==> src/rtl/sram_word_ctrl.sv <==
// rtl/sram_word_ctrl.sv - 32-bit word requests sequenced into four byte accesses on a byte-wide SRAM
//
// Ports:
//   i_clk           sole clock, rising edge
//   i_reset         synchronous active-high reset
//   i_req_valid     request present
//   o_req_ready     request can be accepted (IDLE only)
//   i_req_we        1 = write, 0 = read
//   i_req_addr      byte address, bits [1:0] ignored
//   i_req_wdata     write data, little-endian
//   i_req_be        write byte enables
//   o_rsp_valid     one-cycle response pulse per request
//   o_rsp_rdata     last completed read data
//   o_sram_cs_n     SRAM chip select, active-low
//   o_sram_wr_n     SRAM write enable, active-low
//   o_sram_addr     SRAM byte address
//   o_sram_data     SRAM write data
//   i_sram_data     SRAM read data, combinational from o_sram_addr

module sram_word_ctrl #(
  parameter int unsigned WAIT_STATES = 0
) (
  input  logic        i_clk,
  input  logic        i_reset,
  input  logic        i_req_valid,
  output logic        o_req_ready,
  input  logic        i_req_we,
  input  logic [18:0] i_req_addr,
  input  logic [31:0] i_req_wdata,
  input  logic [3:0]  i_req_be,
  output logic        o_rsp_valid,
  output logic [31:0] o_rsp_rdata,
  output logic        o_sram_cs_n,
  output logic        o_sram_wr_n,
  output logic [18:0] o_sram_addr,
  output logic [7:0]  o_sram_data,
  input  logic [7:0]  i_sram_data
);

  localparam logic [3:0] LP_WAIT = 4'(WAIT_STATES);

  typedef enum logic [1:0] {
    S_IDLE   = 2'd0,
    S_ACCESS = 2'd1,
    S_RESP   = 2'd2
  } state_t;

  state_t      r_state;
  state_t      w_state_next;

  logic        r_we;
  logic [16:0] r_word;
  logic [31:0] r_wdata;
  logic [3:0]  r_be;
  logic [1:0]  r_lane;
  logic [3:0]  r_wait;
  logic [23:0] r_rd_buf;
  logic [31:0] r_rdata;

  logic        w_lane_last;
  logic        w_ready;
  logic        w_rsp_valid;
  logic        w_cs_n;
  logic        w_wr_n;
  logic [18:0] w_addr;
  logic [7:0]  w_data;
  logic        w_unused;

  // Word alignment: the low address bits are dropped on purpose.
  assign w_unused    = &{1'b0, i_req_addr[1:0]};

  assign w_lane_last = (r_wait == LP_WAIT);

  // Next-state and SRAM pin decode.
  always_comb begin
    w_state_next = r_state;
    w_ready      = 1'b0;
    w_rsp_valid  = 1'b0;
    w_cs_n       = 1'b1;
    w_wr_n       = 1'b1;
    w_addr       = 19'd0;
    w_data       = 8'd0;
    case (r_state)
      S_IDLE: begin
        w_ready = 1'b1;
        if (i_req_valid) begin
          w_state_next = S_ACCESS;
        end
      end
      S_ACCESS: begin
        w_addr = {r_word, r_lane};
        if (!r_we) begin
          w_cs_n = 1'b0;
        end else if (r_be[r_lane]) begin
          w_cs_n = 1'b0;
          w_wr_n = 1'b0;
          w_data = r_wdata[{r_lane, 3'b000} +: 8];
        end
        // Disabled write lanes still burn their slot so that
        // request latency never depends on the byte enables.
        if (w_lane_last && (r_lane == 2'd3)) begin
          w_state_next = S_RESP;
        end
      end
      S_RESP: begin
        w_rsp_valid  = 1'b1;
        w_state_next = S_IDLE;
      end
      default: begin
        w_state_next = S_IDLE;
      end
    endcase
  end

  // Outputs take their reset values for as long as reset is held,
  // so an interrupted byte write is dropped in the cycle reset rises.
  assign o_req_ready = i_reset ? 1'b1  : w_ready;
  assign o_rsp_valid = i_reset ? 1'b0  : w_rsp_valid;
  assign o_sram_cs_n = i_reset ? 1'b1  : w_cs_n;
  assign o_sram_wr_n = i_reset ? 1'b1  : w_wr_n;
  assign o_sram_addr = i_reset ? 19'd0 : w_addr;
  assign o_sram_data = i_reset ? 8'd0  : w_data;
  assign o_rsp_rdata = i_reset ? 32'd0 : r_rdata;

  always_ff @(posedge i_clk) begin
    if (i_reset) begin
      r_state  <= S_IDLE;
      r_we     <= 1'b0;
      r_word   <= 17'd0;
      r_wdata  <= 32'd0;
      r_be     <= 4'd0;
      r_lane   <= 2'd0;
      r_wait   <= 4'd0;
      r_rd_buf <= 24'd0;
      r_rdata  <= 32'd0;
    end else begin
      r_state <= w_state_next;
      case (r_state)
        S_IDLE: begin
          if (i_req_valid) begin
            r_we    <= i_req_we;
            r_word  <= i_req_addr[18:2];
            r_wdata <= i_req_wdata;
            r_be    <= i_req_be;
            r_lane  <= 2'd0;
            r_wait  <= 4'd0;
          end
        end
        S_ACCESS: begin
          if (w_lane_last) begin
            r_wait <= 4'd0;
            r_lane <= r_lane + 2'd1;
            if (!r_we) begin
              // Lanes 0..2 collect in a side buffer; the visible read
              // register changes only when the whole word is in, so it
              // stays stable between read completions.
              case (r_lane)
                2'd0:    r_rd_buf[7:0]   <= i_sram_data;
                2'd1:    r_rd_buf[15:8]  <= i_sram_data;
                2'd2:    r_rd_buf[23:16] <= i_sram_data;
                default: r_rdata         <= {i_sram_data, r_rd_buf};
              endcase
            end
          end else begin
            r_wait <= r_wait + 4'd1;
          end
        end
        default: begin
        end
      endcase
    end
  end

endmodule
==> config.mk <==
export PLATFORM = asap7
export DESIGN_NAME = sram_word_ctrl
export DESIGN_NICKNAME = d
export VERILOG_FILES = /design/src/rtl/sram_word_ctrl.sv
export SDC_FILE = /design/constraint.sdc
export NUM_CORES = 1
export LEC_CHECK = 0
export ABC_CLOCK_PERIOD_IN_PS = 765
export BUFFER_PORTS_ARGS = -buffer_cell BUFx4_ASAP7_75t_R
export CELL_PAD_IN_SITES_DETAIL_PLACEMENT = 1
export CELL_PAD_IN_SITES_GLOBAL_PLACEMENT = 1
export CORE_MARGIN = 3
export CORE_UTILIZATION = 48
export CORNER = TC
export CTS_BUF_LIST = BUFx8_ASAP7_75t_R
export DETAILED_ROUTE_END_ITERATION = 6
export PLACE_DENSITY_LB_ADDON = 0.1
export SYNTH_ARGS = -nofsm -noshare
export SYNTH_HDL_FRONTEND = slang
export SYNTH_SLANG_ARGS = --single-unit
==> constraint.sdc <==
# times in ps, capacitances in fF
create_clock -name i_clk -period 765 [get_ports i_clk]
set_input_delay 76.5 -clock i_clk [delete_from_list [all_inputs] [get_ports i_clk]]
set_output_delay 76.5 -clock i_clk [all_outputs]
set_load 2 [all_outputs]
==> results.yml, run 1 <==
timing:
  finalCriticalPeriod_ps: 535.2
  slew_violations: 0
  fin_crit_sh_pct: 69.96
  maxSlewHeadroom_pct: 31.02
  grt_setup_unrepaired: "false"
  setup_viol: 0
  fin_setup_tns_ps: 0
  fmax_ghz: 1.869
  hold_viol: 0
  tightest_slew_ps: 220.7
  skew_ps: 3.365
finish:
  stdcell_area_um2: 94.41
  area_growth_pct: 20.17
  antenna_cells: 0
  final_util_pct: 59.64
  layout.area.seq_um2: 34.41
  nFillCells: 1161
  drive_above_1_share_pct: 46.16
  multi_input_area_um2: 38.14
  nNetsFinal: 758
  final_cells: 796
die:
  die_width_um: 18.79
  die_h_um: 18.79
  initial_core_util_pct: 49.63
  rows: 46
  dieArea_um2: 353.1
  core_area_um2: 158.3
  ios: 130
clock_tree:
  clock_latency_ps: 62
  clockBufferDepth: 2
  clock-sinks: 118
  cts_resized: 0
  cts_tree: "built"
  ctsHoldBuffers: 0
  cts_made_buffers: 17
  cts.clk_slew.worst_paths_ps: 15
  postCtsSetupBuffers: 0
  cts_max_level: 4
  cts_root_buf: "BUFx8"
status:
  status: "complete, no violations"
global_route:
  grt-ovfl-total: 0
  grt_max_degree: 78
  grtUsageTotal_pct: 6.579
  grt_pass1_vias: 5560
  grt_pass1_wl_um: 2907
setup_path:
  crit_arrival_ps: 459
  path_cells: "INVx1 > OA211x2 > OA21x2 > OA21x2 > BUFx4"
  slowest_delay_ps: 119
  rr_worst_depth: 5
  cp.required_ps: 689
  startpoint_type: "flip-flop"
  endpoint_kind: "output port"
  crit_type: "flip-flop to output port"
  r2r_slack_ps: 338
  path_max_fanout: 22
  cpMostUsedCell: "OA21x2"
  crit_slowest_cell: "DFFHQNx1"
power:
  finalPower_mw: 0.4228
  ir_drop_mv: 1.116
  p_per_area_nw_per_um2: 4479
  p_leak_nw: 93.50
detailed_routing:
  route.m3.wl_um: 883
  wl_m4_um: 286
  routedWlPerCell_um: 2.408
  wl_m2_um: 630
  ant_nets: 0
  finalWirelength_um: 1917
  num_vias: 5432
  drc: 0
  via_per_inst: 6.824
  drt_iter0_drc: 107
  dr.pass1.iters: 4
synthesis:
  yosysMostFrequentCell: "DFFHQNx1"
  synth_warnings: 1
  ys_seq_elements: 118
  postSynth.asyncResetShare_pct: 0
  synth_common_cells: "118 x DFFHQNx1, 74 x OA211x2, 71 x NOR2x1"
  netlist_area_um2: 78.56
  netlist.top_cell.by_area: "DFFHQNx1"
  syn_inst: 592
  ys.flop_type: "DFFHQNx1"
  synthDistinctLibCells: 26
  netlist.area_leader.share_pct: 43.80
  ys_seq_area_share_pct: 43.80
  ys_top_cells_by_area: "DFFHQNx1 44%, OA211x2 11%, NOR2x1 7.9%"
  syn-mean-instance-area_um2: 0.1327
  synth_fp_nets: 659
placed_design:
  dpl.hpwl_um: 1390
  dp_cells: 764
  gp_congestion: 0.5248
  placement.cell_area_um2: 90.10
  numPortBuffers: 127
flow_run:
  maxCapViolCount: 0
min_path:
  hold_depth: 2
  hp-class: "input pin to flip-flop"
## where the power goes
group | internal (mW) | switching [mW]
registers | 0.195 | 0.00632
clock network | 0.0900 | 0.0765
logic | 0.0285 | 0.0266
## critical path, delay by kind of cell, from the launching register on
kind            cells  cell delay (ps)
flops               1              119
buf+inv             2              130
compound gates      3              143
## placed cells by master (no fill, tap or decap), types with 9 or more instances in the layout
cell type / synthesis / final
BUFx4: 0 / 127
DFFHQNx1: 118 / 118
OA211x2: 74 / 74
NOR2x1: 71 / 71
NAND2x1: 56 / 56
AO21x1: 45 / 45
AND2x2: 36 / 36
INVx1: 35 / 34
AND3x1: 29 / 29
OR2x2: 19 / 19
BUFx8: 0 / 19
AO21x2: 16 / 16
OA21x2: 11 / 11
AOI211x1: 9 / 9
## logic make-up (layout without fill, tap and decap cells)
group,count (synthesis),in the layout,synth area share [%]
buffers and inverters,86,198,7.647
AOI/OAI and AO/OA,161,161,22.40
DFF,118,118,43.80
and+or+nand+nor,227,227,26.15
## layer usage
layer,vias to the layer above,global-route usage [%]
M1,2199,-
M2,2895,11.54
M3,252,12.73
M4,84,5.276
M5,2,2.891
M6,0,0
M7,-,0
## worst paths after layout
kind                                       from        endpoint
worst max-delay path                  r_lane[1]  o_sram_data[1]
worst min-delay path            i_req_wdata[17]     r_wdata[17]
worst max register to register       r_state[1]     r_wdata[28]
worst min register to register     r_rd_buf[21]    r_rd_buf[21]
## metrics by stage
stage                     hold slack (ps)  setup WS [ps]
final                               53.44          229.8
after global routing                49.16          208.3
after CTS                           49.83          226.0
after detailed placement            70.81          294.1
after global placement              70.27          297.9
after floorplan                     69.01          458.5
## cell type report
cell class                 count  area share (%)
multi-input combinational    388           40.40
sequential                   118           36.45
timing repair buffer         130           14.01
clock buffer                  19           3.521
tap                           92           2.842
inverter                      36           1.745
clock inverter                13           1.035
## sequential cells by signal (all words and copies together), names as in the netlist
register	count
r_we	1
r_wdata	32
r_word	17
r_rd_buf	24
r_state	2
r_wait	4
r_rdata	32
r_lane	2
r_be	4
Note: power is estimated with default switching activity, not from simulation.
==> run 2, diff against run 1 <==
- ABC_CLOCK_PERIOD_IN_PS: 765 -> 450
- CORE_UTILIZATION: 48 -> 40
- clock period: 765 -> 450 ps (I/O delays scaled with it)
==> run 2 against run 1 <==
Net effect: design area up 1.2%; via count down 0.57%; non-clock buffer count up 6; power up 74%.
==> results.yml, run 2 (synthesis gave the netlist of run 1 again) <==
status:
  status: "complete, no violations"
die:
  die_width_um: 20.01
  dieArea_um2: 400.6
  core_area_um2: 192.6
  initial_core_util_pct: 40.79
  ios: 130
  rows: 51
  die_h_um: 20.01
clock_tree:
  cts_tree: "built"
  clock_latency_ps: 62
  cts_max_level: 4
  cts.clk_slew.worst_paths_ps: 16
  cts_root_buf: "BUFx8"
  clockBufferDepth: 2
  postCtsSetupBuffers: 0
  cts_made_buffers: 17
  cts_resized: 0
  clock-sinks: 118
  ctsHoldBuffers: 0
timing:
  slew_violations: 0
  setup_viol: 0
  timing.final.ws_setup_ps: 60.31
  fmax_ghz: 2.566
  maxSlewHeadroom_pct: 44.60
  fin_setup_tns_ps: 0
  finalCriticalPeriod_ps: 389.7
  tightest_slew_ps: 177.3
  hold_viol: 0
  skew_ps: 3.723
  grt_setup_unrepaired: "false"
  fin_crit_sh_pct: 86.60
flow_run:
  maxCapViolCount: 0
power:
  power.internal_mw: 0.5473
  p_per_area_nw_per_um2: 7688
  p_comb_share_pct: 12.8
  seqPwrFrac_pct: 46.5
  p_leak_nw: 95.05
  clock_power_share_pct: 40.6
  switching_share_pct: 25.47
  switching_power_mw: 0.1871
  finalPower_mw: 0.7345
  ir_drop_mv: 2.480
detailed_routing:
  num_vias: 5401
  finalWirelength_um: 1922
  routedWlPerCell_um: 2.367
  ant_nets: 0
  drc: 0
  dr.pass1.iters: 4
  drt_iter0_drc: 156
  via_per_inst: 6.651
global_route:
  grtUsageTotal_pct: 5.749
  grt_max_degree: 90
  grt-ovfl-total: 0
  grt_pass1_wl_um: 2926
  grt_pass1_vias: 5309
setup_path:
  startpoint_type: "flip-flop"
  reg2reg_from: "r_wait[0]"
  r2r_slack_ps: 104
  cp.required_ps: 405
  path_max_fanout: 14
  crit_arrival_ps: 345
  crit_type: "flip-flop to output port"
  critical_path.startpoint: "r_state[1]"
  endpoint_kind: "output port"
placed_design:
  placement.cell_area_um2: 90.98
  numPortBuffers: 127
  pre_cts_slack_ps: 110.4
  dp_cells: 780
  dpl.hpwl_um: 1420
  gp_congestion: 0.5317
finish:
  antenna_cells: 0
  final_cell_mix: "127 x BUFx4, 118 x DFFHQNx1, 74 x OA211x2"
  final_cells: 812
  nFillCells: 1301
  final_common_cell: "BUFx4"
  nNetsFinal: 764
  drive_above_1_share_pct: 46.62
  stdcell_area_um2: 95.54
  area_growth_pct: 21.62
  reg.largest.list: "r_rdata (32), r_wdata (32), r_rd_buf (24)"
min_path:
  hp-class: "input pin to flip-flop"
  worstHoldStart: "i_req_wdata[17]"
-- run 2: final cells by class --
type	count	area, um2	area share (%)
multi-input combinational	388	38.14	39.92
sequential	118	34.41	36.01
timing repair buffer	136	13.81	14.45
clock buffer	21	3.674	3.846
tap	102	2.974	3.113
inverter	36	1.648	1.724
clock inverter	11	0.8894	0.9309
-- run 2: stage by stage --
stage          utilization (%)  hold slack, ps
3_3_place_gp             47.24           70.19
4_1_cts                  49.61           18.82
5_1_grt                  49.61           16.64
6_report                 49.61           21.27
3_5_place_dp             47.24           70.62
2_1_floorplan                -           64.40
-- run 2: path summary, 6_finish.rpt --
kind                                   endpoint  depth (start not counted)
worst min register to register     r_rd_buf[17]                          2
worst min-delay path                r_wdata[17]                          2
worst max-delay path            o_sram_addr[13]                          6
worst max register to register      r_rdata[21]                          4
-- run 2: per-layer routing --
metal / vias to the layer above / track usage [%] / routed length, um
M5: 2 / 3.273 / 149
M1: 2211 / - / -
M2: 2886 / 11.24 / 739
M3: 218 / 9.762 / 792
M6: 0 / 0 / 0
M7: - / 0 / 0
M4: 84 / 4.327 / 241
-- run 2: critical path, stage by stage (launching register included) --
cell and delay, ps:
DFFHQNx1 50, BUFx3 32, INVx1 23, OR3x1 73, BUFx3 53, NOR2x1 15
BUFx4 27
-- run 2: power groups by stage --
stage	registers [mW]	logic, mW	clock network (mW)
floorplan	0.349	0.0753	0
global placement	0.351	0.0935	0
detailed placement	0.351	0.0946	0
CTS	0.342	0.0952	0.304
global route	0.342	0.0995	0.313
finish	0.342	0.0944	0.298
==> run 3, diff against run 2 <==
- ABC_CLOCK_PERIOD_IN_PS: 450 -> 455
- CORE_UTILIZATION: 40 -> 48
- MAX_ROUTING_LAYER: default -> M5
- clock period: 450 -> 455 ps (I/O delays scaled with it)
==> run 3 against run 2 <==
Net effect: count of clock-buffer cells in the layout decreased by 2; die area fell by 12%; critical path depth down 1; via count increased by 0.59%; power decreased by 6.2%; combinational power down 1%; design area is 0.99% lower; sequential share of layout area increased by 0.36 points; clock power decreased by 14%; global-route usage up 2.8 points; critical endpoint is now o_sram_data[0].
==> results.yml, run 3 (synthesis gave the netlist of run 1 again) <==
finish:
  final_cell_mix: "127 x BUFx4, 118 x DFFHQNx1, 74 x OA211x2"
  antenna_cells: 0
  layout.area.seq_um2: 34.41
  final_util_pct: 59.76
  drive_above_1_share_pct: 45.96
  nNetsFinal: 764
  area_growth_pct: 20.42
  reg.largest.list: "r_rdata (32), r_wdata (32), r_rd_buf (24)"
  stdcell_area_um2: 94.60
  multi_input_area_um2: 38.14
  final_common_cell: "BUFx4"
  nFillCells: 1154
  final_cells: 797
power:
  clock_power_share_pct: 37.2
  switching_share_pct: 24.32
  seqPwrFrac_pct: 49.2
  switching_power_mw: 0.1675
  power.internal_mw: 0.5213
  p_comb_share_pct: 13.6
  p_leak_nw: 94.15
  p_per_area_nw_per_um2: 7283
  ir_drop_mv: 2.444
  finalPower_mw: 0.6890
setup_path:
  r2r-end: "r_rdata[19]"
  crit_family: "flip-flops"
  critical_path.startpoint: "r_lane[0]"
  endpoint_kind: "output port"
  r2r_slack_ps: 107
  crit_buf_inv: 2
  rr_worst_depth: 4
  slowest_delay_ps: 95
  startpoint_type: "flip-flop"
  crit_type: "flip-flop to output port"
  crit_arrival_ps: 340
  path_max_fanout: 32
  path_cells: "BUFx3 > NAND2x1 > OA211x2 > OA21x2 > BUFx4"
  reg2reg_from: "r_wait[0]"
  crit_slowest_cell: "DFFHQNx1"
  cp.required_ps: 410
placed_design:
  gp_congestion: 0.5888
  dpl.hpwl_um: 1435
  numPortBuffers: 127
  pre_cts_slack_ps: 113.0
  dp_cells: 770
  placement.cell_area_um2: 90.80
min_path:
  hp-class: "input pin to flip-flop"
  hold_depth: 2
  worstHoldStart: "i_req_wdata[21]"
  hold_end: "r_wdata[21]"
detailed_routing:
  drt_iter0_drc: 139
  dr.pass1.iters: 3
  routedWlPerCell_um: 2.415
  drc: 0
  num_vias: 5433
  ant_nets: 0
  finalWirelength_um: 1925
  via_per_inst: 6.817
timing:
  skew_ps: 3.750
  grt_setup_unrepaired: "false"
  setup_viol: 0
  timing.final.ws_setup_ps: 69.38
  maxSlewHeadroom_pct: 31.26
  fin_setup_tns_ps: 0
  slew_violations: 0
  holdWs_ps: 22.57
  fin_crit_sh_pct: 84.75
  finalCriticalPeriod_ps: 385.6
  fmax_ghz: 2.593
  tightest_slew_ps: 220.0
  hold_viol: 0
status:
  status: "complete, no violations"
flow_run:
  maxCapViolCount: 0
global_route:
  grt_pass1_wl_um: 2923
  grt_pass1_vias: 5409
  grt_max_degree: 78
  grtUsageTotal_pct: 8.542
  grt-ovfl-total: 0
die:
  core_area_um2: 158.3
  die_width_um: 18.79
  ios: 130
  die_h_um: 18.79
  rows: 46
  initial_core_util_pct: 49.63
  dieArea_um2: 353.1
clock_tree:
  cts_root_buf: "BUFx8"
  cts_made_buffers: 17
  postCtsSetupBuffers: 0
  cts_max_level: 4
  clock_latency_ps: 61
  clockBufferDepth: 2
  cts_resized: 0
  cts_tree: "built"
  clock-sinks: 118
  ctsHoldBuffers: 0
  cts.clk_slew.worst_paths_ps: 15
[run 3: how the worst max path moves through the flow]
stage / endpoint / cells after the start
detailed placement: r_rdata[17] / 4
global route: o_sram_addr[0] / 6
global placement: r_rdata[16] / 4
finish: o_sram_data[0] / 5
floorplan: o_sram_data[4] / 6
CTS: o_sram_data[4] / 5
[run 3: routing by layer]
metal / global-route usage (%) / vias to the layer above / wire length, um
M7: - / - / 0
M6: - / 0 / 0
M5: 2.559 / 0 / 106
M4: 4.618 / 81 / 254
M3: 12.67 / 257 / 890
M2: 12.41 / 2889 / 674
M1: - / 2206 / -
[run 3: layout make-up]
class                           instances  area share [%]
Clock inverter                          8          0.4932
Tap cell                               92           2.836
Inverter                               36           1.742
Clock buffer                           19           3.514
Sequential cell                       118           36.37
Timing Repair Buffer                  136           14.72
Multi-Input combinational cell        388           40.32
[run 3: power by group through the flow]
stage / Clock (mW) / Combinational (mW) / Sequential [mW]
floorplan: 0 / 0.0745 / 0.345
global placement: 0 / 0.0918 / 0.348
detailed placement: 0 / 0.0932 / 0.348
CTS: 0.259 / 0.0938 / 0.339
global route: 0.270 / 0.0980 / 0.340
finish: 0.256 / 0.0935 / 0.339
[run 3: worst register-to-register path, stage by stage, from the launching register on]
cell      delay [ps]
DFFHQNx1          76
AND4x1            73
AND4x1            78
NAND2x2           63
AO21x2            51
